File: src/rtl/rob_pkg.sv
// Reorder-buffer sizing shared by the back end; the writeback path derives
// its tag and data widths from here.
package rob_pkg;
    localparam int WORD_SIZE     = 32;
    localparam int NUM_PHYS_REGS = 64;
    localparam int ROB_ENTRIES   = 32;
endpackage

File: src/rtl/reg_pkg.sv
// Register-file write-port type plus the writeback buffer entry carried from
// functional units to the register file.
package reg_pkg;
    localparam int WORD_SIZE     = rob_pkg::WORD_SIZE;
    localparam int PREG_W        = $clog2(rob_pkg::NUM_PHYS_REGS);
    localparam int ROB_ID_W      = $clog2(rob_pkg::ROB_ENTRIES);
    localparam int WB_FIFO_DEPTH = 2;

    typedef struct packed {
        logic                 we;
        logic [PREG_W-1:0]    addr;
        logic [WORD_SIZE-1:0] data;
    } RegFileWritePort;

    typedef struct packed {
        logic [PREG_W-1:0]    preg;
        logic [WORD_SIZE-1:0] data;
        logic [ROB_ID_W-1:0]  rob_id;
    } WbEntry;
endpackage

File: src/rtl/wb_skid_fifo.sv
// Two-entry FIFO holding one functional unit's pending writeback results.
// Callers only push when not full and only pop when not empty.
module wb_skid_fifo
    import reg_pkg::*;
(
    input  logic   clk,
    input  logic   rst,
    input  logic   push,
    input  WbEntry push_entry,
    input  logic   pop,
    output logic   full,
    output logic   empty,
    output WbEntry head
);
    logic [1:0] count_q, count_d;
    logic       wr_ptr_q, wr_ptr_d;
    logic       rd_ptr_q, rd_ptr_d;
    WbEntry     mem_q [WB_FIFO_DEPTH];
    WbEntry     mem_d [WB_FIFO_DEPTH];

    always_comb begin
        mem_d    = mem_q;
        wr_ptr_d = wr_ptr_q;
        rd_ptr_d = rd_ptr_q;
        count_d  = count_q;
        if (push) begin
            mem_d[wr_ptr_q] = push_entry;
            wr_ptr_d        = ~wr_ptr_q;
        end
        if (pop) begin
            rd_ptr_d = ~rd_ptr_q;
        end
        case ({push, pop})
            2'b10:   count_d = count_q + 2'd1;
            2'b01:   count_d = count_q - 2'd1;
            default: count_d = count_q;
        endcase
    end

    assign full  = (count_q == 2'(WB_FIFO_DEPTH));
    assign empty = (count_q == 2'd0);
    assign head  = mem_q[rd_ptr_q];

    always_ff @(posedge clk) begin
        if (rst) begin
            count_q  <= 2'd0;
            wr_ptr_q <= 1'b0;
            rd_ptr_q <= 1'b0;
        end else begin
            count_q  <= count_d;
            wr_ptr_q <= wr_ptr_d;
            rd_ptr_q <= rd_ptr_d;
        end
    end

    // Storage needs no reset: an empty FIFO never exposes its contents.
    always_ff @(posedge clk) begin
        mem_q <= mem_d;
    end
endmodule

File: src/rtl/wb_arbiter.sv
// Writeback arbiter: buffers functional-unit results and grants up to
// NUM_WRITE_PORTS of them per cycle round-robin onto registered RF ports.
module wb_arbiter
    import reg_pkg::*;
#(
    parameter  int NUM_FU          = 4,
    parameter  int NUM_WRITE_PORTS = 2,
    localparam int FU_W            = (NUM_FU > 1) ? $clog2(NUM_FU) : 1
) (
    input  logic                                     clk,
    input  logic                                     rst,
    input  logic            [NUM_FU-1:0]             fu_valid,
    output logic            [NUM_FU-1:0]             fu_ready,
    input  logic            [NUM_FU-1:0][PREG_W-1:0] fu_preg,
    input  logic            [NUM_FU-1:0][WORD_SIZE-1:0] fu_data,
    input  logic            [NUM_FU-1:0][ROB_ID_W-1:0]  fu_rob_id,
    output RegFileWritePort [NUM_WRITE_PORTS-1:0]    write_ports,
    output logic            [NUM_WRITE_PORTS-1:0]    cmpl_valid,
    output logic            [NUM_WRITE_PORTS-1:0][ROB_ID_W-1:0] cmpl_rob_id,
    output logic            [FU_W-1:0]               dbg_rr_ptr
);
    localparam int CNT_W = $clog2(NUM_WRITE_PORTS + 1);

    logic [NUM_FU-1:0] fifo_full, fifo_empty, grant;
    WbEntry            fifo_head [NUM_FU];

    logic [FU_W-1:0]   rr_ptr_q, rr_ptr_d;
    RegFileWritePort [NUM_WRITE_PORTS-1:0] wp_q, wp_d;
    logic [NUM_WRITE_PORTS-1:0]            cmpl_valid_q, cmpl_valid_d;
    logic [NUM_WRITE_PORTS-1:0][ROB_ID_W-1:0] cmpl_rob_id_q, cmpl_rob_id_d;

    // Handshake: a result transfers on a cycle where fu_valid && fu_ready;
    // fu_ready depends only on the registered occupancy, and a source seeing
    // valid without ready must hold its result unchanged until it transfers.
    for (genvar i = 0; i < NUM_FU; i++) begin : g_fifo
        wb_skid_fifo u_fifo (
            .clk        (clk),
            .rst        (rst),
            .push       (fu_valid[i] && !fifo_full[i]),
            .push_entry ('{preg: fu_preg[i], data: fu_data[i], rob_id: fu_rob_id[i]}),
            .pop        (grant[i]),
            .full       (fifo_full[i]),
            .empty      (fifo_empty[i]),
            .head       (fifo_head[i])
        );
        assign fu_ready[i] = !fifo_full[i];
    end

    always_comb begin
        logic [CNT_W-1:0] n;
        logic [FU_W-1:0]  idx;
        logic [FU_W-1:0]  last;
        grant         = '0;
        wp_d          = '0;
        cmpl_valid_d  = '0;
        cmpl_rob_id_d = '0;
        n             = '0;
        idx           = '0;
        last          = rr_ptr_q;
        for (int k = 0; k < NUM_FU; k++) begin
            idx = FU_W'((int'(rr_ptr_q) + k) % NUM_FU);
            if (!fifo_empty[idx] && (int'(n) < NUM_WRITE_PORTS)) begin
                grant[idx] = 1'b1;
                last       = idx;
                for (int p = 0; p < NUM_WRITE_PORTS; p++) begin
                    if (n == CNT_W'(p)) begin
                        wp_d[p]          = '{we: 1'b1, addr: fifo_head[idx].preg,
                                             data: fifo_head[idx].data};
                        cmpl_valid_d[p]  = 1'b1;
                        cmpl_rob_id_d[p] = fifo_head[idx].rob_id;
                    end
                end
                n = n + CNT_W'(1);
            end
        end
        rr_ptr_d = (|grant) ? FU_W'((int'(last) + 1) % NUM_FU) : rr_ptr_q;
    end

    always_ff @(posedge clk) begin
        if (rst) begin
            rr_ptr_q      <= '0;
            wp_q          <= '0;
            cmpl_valid_q  <= '0;
            cmpl_rob_id_q <= '0;
        end else begin
            rr_ptr_q      <= rr_ptr_d;
            wp_q          <= wp_d;
            cmpl_valid_q  <= cmpl_valid_d;
            cmpl_rob_id_q <= cmpl_rob_id_d;
        end
    end

    assign write_ports = wp_q;
    assign cmpl_valid  = cmpl_valid_q;
    assign cmpl_rob_id = cmpl_rob_id_q;
    assign dbg_rr_ptr  = rr_ptr_q;
endmodule

File: config.mk
export PLATFORM = ihp-sg13g2
export DESIGN_NAME = wb_arbiter
export DESIGN_NICKNAME = d
export VERILOG_FILES = /design/src/rtl/rob_pkg.sv /design/src/rtl/reg_pkg.sv /design/src/rtl/wb_skid_fifo.sv /design/src/rtl/wb_arbiter.sv
export SDC_FILE = /design/constraint.sdc
export NUM_CORES = 1
export LEC_CHECK = 0
export BUFFER_PORTS_ARGS = -buffer_cell sg13g2_buf_2
export CORE_MARGIN = 20
export CORE_UTILIZATION = 54
export DETAILED_ROUTE_END_ITERATION = 7
export HOLD_SLACK_MARGIN = 0.06
export PLACE_DENSITY = 0.79
export SLEW_MARGIN = 20
export SYNTH_ARGS = -nofsm -noshare
export SYNTH_HDL_FRONTEND = slang
export SYNTH_SLANG_ARGS = --single-unit
File: constraint.sdc
create_clock -name clk -period 1.3 [get_ports clk]
set_clock_uncertainty 0.05 [all_clocks]
set_input_delay 0.26 -clock clk [delete_from_list [all_inputs] [get_ports clk]]
set_output_delay 0.26 -clock clk [all_outputs]
set_load 0.05 [all_outputs]
==> flow_summary.json, run 1 <==
{
  "outcome": "finished, violations left",
  "violations": "fanout limit, setup timing",
  "row_count": 76,
  "syn2layout_area_growth_pct": 38.0,
  "grt_pass1_wl_mm": 174,
  "cp-start-kind": "flip-flop",
  "seq_area_mm2": 0.0221,
  "core_area_mm2": 0.0840,
  "grt_pass1_vias": 22100,
  "ir_worst_vdd_mv": 36.3,
  "hold_viol_final": 0,
  "die_x_um": 333,
  "worstSkewPairLatency_ns": 0.32,
  "dpl.hpwl_mm": 93.3,
  "path_max_fanout": 8,
  "dpl_worst_slack_ns": -0.274,
  "portBuffers": 273,
  "drtIter0Drc": 1661,
  "drt-total-wl_mm": 123,
  "seq_area_frac_synth_pct": 47.7,
  "slew_headroom_pct": 89.1,
  "fillCellCount": 3097,
  "avgSynthCellArea_um2": 21.6,
  "vias_per_cell": 6.32,
  "die_area_mm2": 0.111,
  "vias": 21900,
  "die_h_um": 333,
  "wire_per_inst_um": 35.5,
  "cts_max_path_buffers": 3,
  "finalMaxSlewViolations": 0,
  "synth_top_area_share_pct": 47.7,
  "fin_crit_ns": 1.58,
  "worst_ep_arrival_time_ns": 1.72,
  "max_freq_mhz": 633,
  "period_share_pct": 122,
  "h-tree-depth": 4,
  "setup_tns_ns": -18.55,
  "cellPowerDensity_mw_per_mm2": 1190,
  "synth_area_mm2": 0.0462,
  "endpoint_kind": "flip-flop",
  "ant_nets": 0,
  "drive_above_1_share_pct": 22.9,
  "cts_tree": "built",
  "clock-sinks": 450,
  "reg2regPathDepth": 11,
  "rsz0062_at_grt": "true",
  "taps": 0,
  "setup-violations-final": 97,
  "final_cell_mix": "mux2_1 (757), tiehi (450), dfrbpq_1 (440), buf_2 (347), buf_1 (314)",
  "drc": 0,
  "io_pins": 274,
  "synth_cell_type_count": 34,
  "gp_congestion": 0.563,
  "maxCapViolCount": 0,
  "antenna_cells": 0,
  "start_util_pct": 55.0,
  "nets": 3641,
  "grt_usage_pct": 13.7,
  "setup_ws_ns": -0.280,
  "synth.area.top_cells": "dfrbpq_1 (48%), mux2_1 (30%), a22oi_1 (5.1%)",
  "ys_warn_count": 1,
  "worstHoldPathCells": 2,
  "crit_type": "flip-flop to flip-flop",
  "hp-class": "input pin to flip-flop",
  "dr.pass1.iters": 5,
  "power_leakage_nw": 1940,
  "synthCells": 2143,
  "ys_ff_latch": 450,
  "drv_fanout": 1,
  "final_common_cell": "mux2_1",
  "cts-root-buf": "buf_16",
  "yosys.area.top_type": "dfrbpq_1",
  "cts_buffers": 74,
  "clk_pin_slew_ns": 0.03,
  "worstPathRequired_ns": 1.44,
  "grt_overflow_total": 0,
  "grt_max_degree": 17,
  "antenna_found_initial": 1,
  "worst-slew-pin-transition_ns": 0.273,
  "multi_input_area_mm2": 0.0215
}
-- worst max-delay path, stage by stage, from the launching register on --
cell and delay, ns:
dfrbpq_2 0.20, or2_2 0.20, buf_8 0.11, buf_16 0.07
nor2_2 0.09, o21ai_1 0.09, o21ai_1 0.11, buf_8 0.16
buf_16 0.09, buf_16 0.07, a22oi_1 0.10, a21oi_2 0.10
-- path summary, 6_finish.rpt --
check                                            startpoint                    endpoint  slack, ns
worst min-delay path                            fu_data[27]  g_fifo[0].u_fifo.mem_q[75]        0.1
worst max-delay path            g_fifo[0].u_fifo.count_q[0]              cmpl_rob_id[2]      -0.28
worst max register to register  g_fifo[0].u_fifo.count_q[0]              cmpl_rob_id[2]      -0.28
worst min register to register   g_fifo[0].u_fifo.mem_q[22]  g_fifo[0].u_fifo.mem_q[22]       0.26
-- final cells by class --
class / instances / share of cell area (%)
Timing Repair Buffer: 1009 / 20.6
Sequential cell: 450 / 34.6
Multi-Input combinational cell: 1472 / 33.8
Clock buffer: 82 / 5.83
Tie cell: 450 / 5.12
Inverter: 6 / 0.0541
-- what timing repair did --
item                                   CTS  global route
setup endpoints to repair              131           283
hold buffers                           110             9
setup buffers                           37            27
resized for setup                       99           143
endpoints found under the hold margin  195            10
pin swaps                               58            87
-- registers in the layout, summed over array words and instances (netlist names) --
name	count
cmpl_valid	1
g_fifo.u_fifo.wr_ptr_q	4
cmpl_rob_id	10
write_ports	77
g_fifo.u_fifo.mem_q	344
dbg_rr_ptr	2
g_fifo.u_fifo.rd_ptr_q	4
g_fifo.u_fifo.count_q	8
-- synth_stat cells --
| master | n |
|---|---|
| a21o_1 | 49 |
| a21oi_1 | 70 |
| a21oi_2 | 1 |
| a221oi_1 | 19 |
| a22oi_1 | 218 |
| and2_1 | 4 |
| and3_1 | 3 |
| and4_1 | 1 |
| buf_1 | 40 |
| buf_16 | 9 |
| buf_2 | 91 |
| buf_4 | 36 |
| buf_8 | 38 |
| dfrbpq_1 | 450 |
| inv_1 | 6 |
| mux2_1 | 760 |
| nand2_1 | 26 |
| nand2_2 | 41 |
| nand2b_1 | 104 |
| nand3_1 | 10 |
| nand3b_1 | 3 |
| nand4_1 | 49 |
| nor2_1 | 31 |
| nor2_2 | 7 |
| nor2b_1 | 4 |
| nor3_1 | 7 |
| nor4_1 | 7 |
| nor4_2 | 4 |
| o21ai_1 | 16 |
| or2_1 | 20 |
| or4_1 | 1 |
| tiehi | 1 |
| xnor2_1 | 8 |
| xor2_1 | 9 |
-- where the power goes --
group          internal, mW  total [mW]  switching, mW
sequential             26.3        28.4           2.10
clock                  9.15        13.6           4.46
combinational          18.0        34.0           16.0
total                  53.5        76.1           22.6
-- metrics by stage --
stage | instance area (um^2) | instances | total power [mW] | hold slack (ns) | utilization (%)
floorplan | 49800 | 2592 | 47.9 | 0.249 | -
global placement | 55800 | 3211 | 56.4 | 0.258 | 66.4
detailed placement | 55800 | 3211 | 57.6 | 0.259 | 66.4
CTS | 62200 | 3438 | 72.9 | 0.0601 | 74.1
global route | 63800 | 3469 | 78.6 | 0.0599 | 75.9
finish | 63800 | 3469 | 76.1 | 0.0979 | 75.9
-- cells by family (layout without fill, tap and decap cells) --
| family | Yosys count | after routing | share of synthesized area [%] |
|---|---|---|---|
| flops | 450 | 450 | 47.7 |
| simple gates | 322 | 322 | 6.69 |
| mux | 760 | 760 | 29.8 |
| compound gates | 373 | 373 | 8.78 |
| buf+inv | 220 | 1097 | 6.44 |
| other cells | 1 | 450 | 0.0157 |
| xor+xnor | 17 | 17 | 0.534 |
-- layer usage --
metal | vias up | track usage (%) | wire, um
Metal1 | 10500 | - | -
Metal2 | 10200 | 31.9 | 58500
Metal3 | 1141 | 23.1 | 56300
Metal4 | 55 | 0.587 | 7900
Metal5 | - | 0 | 362
No activity file was read; power rests on OpenSTA's default activity.
==> run 2: changes to the inputs <==
Settings changed: CELL_PAD_IN_SITES_DETAIL_PLACEMENT set to 1, CELL_PAD_IN_SITES_GLOBAL_PLACEMENT set to 2, CORE_UTILIZATION 54 to 39, PLACE_DENSITY 0.79 to unset, PLACE_DENSITY_LB_ADDON set to 0.1.
==> run 2 against run 1 <==
The flow still finishes with violations (fanout limit, setup timing); non-clock buffer count increased by 117; first-iteration DRC count decreased by 38%; sequential power about the same; maximum frequency increased by 2.4%; sequential share of layout area decreased by 0.81 points; total power increased by 1.2%; critical path depth decreased by 1; clock-buffer cell count unchanged; cell area increased by 2.4%; core utilization decreased by 20 points.
==> flow_summary.json, run 2 (synthesis gave the netlist of run 1 again) <==
{
  "crit_type": "flip-flop to flip-flop",
  "io_pins": 274,
  "endpoint_kind": "flip-flop",
  "start_util_pct": 39.5,
  "rsz0062_at_grt": "true",
  "violations": "fanout limit, setup timing",
  "die_h_um": 384,
  "ant_nets": 0,
  "path_max_fanout": 8,
  "seqPwrFrac_pct": 36.7,
  "outcome": "finished, violations left",
  "dpl.hpwl_mm": 110,
  "dpl_worst_slack_ns": -0.327,
  "setup_ws_ns": -0.242,
  "taps": 0,
  "grt_pass1_wl_mm": 193,
  "cts_tree": "built",
  "finalMaxSlewViolations": 0,
  "syn2layout_area_growth_pct": 41.3,
  "wire_per_inst_um": 37.8,
  "worst_ep_arrival_time_ns": 1.69,
  "drc": 0,
  "post-route-util_pct": 55.9,
  "die_x_um": 384,
  "power.share.combinational_pct": 45.4,
  "cts_buffers": 74,
  "worstSkewPairLatency_ns": 0.33,
  "period_share_pct": 119,
  "hp-class": "input pin to flip-flop",
  "largest_register_ffs": 344,
  "fin_crit_ns": 1.54,
  "cellPowerDensity_mw_per_mm2": 1180,
  "p_sw_share_pct": 29.7,
  "worstPathRequired_ns": 1.45,
  "worst-slew-pin-transition_ns": 0.316,
  "switchingPower_mw": 22.9,
  "antenna_cells": 0,
  "grt_overflow_total": 0,
  "die_area_mm2": 0.148,
  "cts-root-buf": "buf_16",
  "row_count": 90,
  "drive_above_1_share_pct": 24.3,
  "power_mw": 77.0,
  "dr.pass1.iters": 4,
  "gp_congestion": 0.522,
  "final_cell_mix": "mux2_1 (733), tiehi (450), dfrbpq_1 (436), buf_2 (372), buf_1 (363)",
  "vias_per_cell": 5.88,
  "drv_fanout": 1,
  "grt_usage_pct": 11.7,
  "setup-violations-final": 91,
  "regMostFlops": "g_fifo.u_fifo.mem_q",
  "fillCellCount": 7089,
  "core_area_mm2": 0.117,
  "max_freq_mhz": 648,
  "drtIter0Drc": 1035,
  "clock-sinks": 450,
  "clkPwrFrac_pct": 17.8,
  "internal_power_mw": 54.1,
  "nets": 3758,
  "grt_pass1_vias": 23200,
  "drt-total-wl_mm": 136,
  "ir_worst_vdd_mv": 17.5,
  "portBuffers": 273,
  "hold_viol_final": 0,
  "power_leakage_nw": 3520,
  "cp-start-kind": "flip-flop",
  "cts_max_path_buffers": 3,
  "final_common_cell": "mux2_1",
  "slew_headroom_pct": 87.4,
  "maxCapViolCount": 0,
  "grt_max_degree": 17,
  "clk_pin_slew_ns": 0.03,
  "h-tree-depth": 4,
  "vias": 21100,
  "antenna_found_initial": 5
}
[run 2: layer usage]
metal	track usage, %	vias up	wire [um]
Metal5	0	-	74
Metal4	0.150	10	2770
Metal3	19.7	408	62700
Metal2	27.6	9948	70000
Metal1	-	10700	-
[run 2: cell type report]
type	instances	area (um^2)	area share, %
inverters	6	34.5	0.0528
clock buffers	82	3720	5.69
tie cells	450	3270	5.00
repair buffers	1126	14600	22.4
flip-flops and latches	450	22100	33.8
multi-input cells	1472	21600	33.1
[run 2: power by group through the flow]
stage               clock [mW]  combinational (mW)  sequential, mW
CTS                       13.9                33.5            28.3
global placement             0                30.6            28.2
finish                    13.7                35.0            28.3
detailed placement           0                31.3            28.5
global route              14.4                37.4            28.7
floorplan                    0                19.1            28.8
[run 2: through the flow]
step	hold slack, ns	cell area (um^2)	setup TNS (ns)	instances
after global placement	0.258	56600	-19.17	3263
after floorplan	0.249	49800	-1.43	2592
after global routing	0.0645	65300	-27.04	3586
after detailed placement	0.259	56600	-25.06	3264
final	0.0985	65300	-15.32	3586
after CTS	0.0653	64200	-11.11	3562
[run 2: path summary, 6_finish.rpt]
| check | from | endpoint | slack, ns | cells after the start |
|---|---|---|---|---|
| setup / recovery | g_fifo[3].u_fifo.count_q[0] | cmpl_rob_id[2] | -0.24 | 10 |
| hold / removal | fu_data[57] | g_fifo[1].u_fifo.mem_q[73] | 0.1 | 2 |
| setup reg to reg | g_fifo[3].u_fifo.count_q[0] | cmpl_rob_id[2] | -0.24 | 10 |
| hold reg to reg | g_fifo[0].u_fifo.mem_q[59] | g_fifo[0].u_fifo.mem_q[59] | 0.26 | 1 |
[run 2: timing repair]
item	CTS	global route
gates resized for setup	171	138
pin swaps	52	45
hold buffers	144	0
setup endpoints to repair	183	365
hold endpoints to repair	282	0
setup buffers	73	36
[run 2: worst max-delay path, cell delays in order, from the launching register on]
cell      delay, ns
dfrbpq_2       0.19
nor2_2         0.16
buf_1          0.13
or4_1          0.10
nand4_1        0.10
buf_4          0.12
buf_16         0.09
buf_1          0.10
a221oi_1       0.17
a21o_1         0.11
a21oi_1        0.08
==> run 3: changes to the inputs <==
Settings changed: CELL_PAD_IN_SITES_DETAIL_PLACEMENT 1 to unset, CELL_PAD_IN_SITES_GLOBAL_PLACEMENT 2 to unset, CORE_UTILIZATION 39 to 54, CTS_CLUSTER_SIZE set to 4, PLACE_DENSITY set to 0.79, PLACE_DENSITY_LB_ADDON 0.1 to unset.
==> run 3 against run 2 <==
The flow still finishes with violations (fanout limit, setup timing); worst setup slack lost 0.17 ns; cell area grew 9.1%; cell count grew 3.7%; sequential power grew 2%; via count grew 29%; register-to-register slack lost 0.17 ns; largest cell class unchanged; largest power group unchanged.
==> flow_summary.json, run 3 (synthesis gave the netlist of run 1 again) <==
{
  "grt_usage_pct": 16.9,
  "dr.pass1.iters": 7,
  "core_area_mm2": 0.0840,
  "regMostFlops": "g_fifo.u_fifo.mem_q",
  "drive_above_1_share_pct": 25.9,
  "path_max_fanout": 6,
  "placed_cells": 3211,
  "drtIter0Drc": 3627,
  "violations": "fanout limit, setup timing",
  "power_leakage_nw": 1780,
  "taps": 0,
  "antenna_cells": 0,
  "drv_fanout": 1,
  "dpl.hpwl_mm": 93.3,
  "row_count": 76,
  "grt_pass1_vias": 24900,
  "period_share_pct": 132,
  "antenna_found_initial": 0,
  "p_sw_share_pct": 31.0,
  "largest_register_ffs": 344,
  "cts_max_path_buffers": 4,
  "power_mw": 95.0,
  "r2r-start": "g_fifo[2].u_fifo.count_q[0]",
  "grt_pass1_wl_mm": 211,
  "max_freq_mhz": 584,
  "slew_headroom_pct": 87.1,
  "worst-slew-pin-transition_ns": 0.322,
  "worst_ep_arrival_time_ns": 1.86,
  "cts-root-buf": "buf_16",
  "die_h_um": 333,
  "drt-total-wl_mm": 170,
  "worstHoldPathCells": 1,
  "min_from": "g_fifo[2].u_fifo.mem_q[82]",
  "io_pins": 274,
  "hp-class": "flip-flop to flip-flop",
  "cp-startpoint": "g_fifo[2].u_fifo.count_q[0]",
  "fillCellCount": 2070,
  "ant_nets": 0,
  "cts_tree": "built",
  "seqPwrFrac_pct": 30.5,
  "nets": 3878,
  "fin_crit_ns": 1.71,
  "cp-start-kind": "flip-flop",
  "drc": 0,
  "grt_max_degree": 17,
  "internal_power_mw": 65.5,
  "wire_per_inst_um": 45.8,
  "die_area_mm2": 0.111,
  "cts_buffers": 162,
  "power.share.combinational_pct": 41.0,
  "worstPathRequired_ns": 1.45,
  "hold_viol_final": 0,
  "r2r_setup_slack_ns": -0.41,
  "rsz0062_at_grt": "true",
  "h-tree-depth": 5,
  "outcome": "finished, violations left",
  "syn2layout_area_growth_pct": 54.2,
  "final_cell_mix": "mux2_1 (746), tiehi (450), dfrbpq_1 (439), buf_1 (356), buf_2 (356)",
  "worstReg2RegEnd": "write_ports[71]",
  "reg2regPathDepth": 9,
  "placed_area_mm2": 0.0558,
  "design_area_mm2": 0.0713,
  "grt_overflow_total": 0,
  "vias": 27200,
  "finalMaxSlewViolations": 0,
  "fin_cells": 3718,
  "ir_worst_vdd_mv": 22.2,
  "clock-sinks": 450,
  "post-route-util_pct": 84.9,
  "endpoint": "write_ports[71]",
  "worstSkewPairLatency_ns": 0.40,
  "setup_ws_ns": -0.413,
  "cellPowerDensity_mw_per_mm2": 1330,
  "final_common_cell": "mux2_1",
  "clkPwrFrac_pct": 28.5,
  "clk_pin_slew_ns": 0.02,
  "setup_tns_ns": -28.74,
  "endpoint_kind": "flip-flop",
  "vias_per_cell": 7.32,
  "start_util_pct": 55.0,
  "die_x_um": 333,
  "setup-violations-final": 159,
  "maxCapViolCount": 0,
  "crit_type": "flip-flop to flip-flop",
  "portBuffers": 273,
  "switchingPower_mw": 29.5,
  "gp_congestion": 0.563
}
run 3: layout make-up:
cell class,instances,area [um^2],share of cell area [%]
sequential,450,22100,31.0
multi-input combinational,1472,21600,30.3
timing repair buffer,1158,16200,22.8
clock buffer,181,8060,11.3
tie,450,3270,4.58
inverter,6,45.4,0.0636
clock inverter,1,7.26,0.0102
run 3: layer usage:
layer / up-vias / wire length [um] / global-route usage (%) / part of all wire, %
Metal1: 11000 / - / - / -
Metal2: 13000 / 75700 / 40.7 / 44
Metal3: 2972 / 68000 / 25.7 / 40
Metal4: 219 / 25300 / 2.87 / 15
Metal5: - / 1250 / 0.168 / 0.73
run 3: power by group through the flow:
stage / sequential, mW / combinational (mW) / clock (mW)
final: 29.0 / 39.0 / 27.0
after global placement: 28.2 / 28.2 / 0
after floorplan: 28.8 / 19.1 / 0
after global routing: 29.3 / 39.9 / 27.5
after CTS: 28.6 / 32.8 / 26.5
after detailed placement: 28.5 / 29.1 / 0
run 3: metrics by stage:
step	setup slack, ns	hold slack (ns)
floorplan	-0.0222	0.249
finish	-0.413	0.264
detailed placement	-0.274	0.259
global placement	-0.227	0.258
CTS	-0.245	0.0613
global route	-0.453	0.271
run 3: worst min-delay path by stage:
stage	to	slack (ns)
floorplan	g_fifo[1].u_fifo.mem_q[80]	0.25
global placement	g_fifo[0].u_fifo.mem_q[55]	0.26
detailed placement	g_fifo[1].u_fifo.mem_q[59]	0.26
CTS	g_fifo[3].u_fifo.count_q[0]	0.06
global route	g_fifo[2].u_fifo.mem_q[14]	0.27
finish	g_fifo[2].u_fifo.mem_q[82]	0.26
run 3: repair_timing:
item | in CTS | in global routing
setup buffers | 77 | 89
endpoints found under the setup margin | 179 | 376
resized for setup | 214 | 208
hold buffers | 176 | 1
pin swaps | 97 | 111
endpoints found under the hold margin | 348 | 1
run 3: worst max-delay path: stages, from the launching register on:
cell	delay (ns)
dfrbpq_1	0.19
or2_1	0.17
buf_2	0.11
buf_8	0.08
buf_8	0.07
and2_2	0.14
buf_1	0.17
a22oi_1	0.17
nand2b_1	0.13
nand4_1	0.25
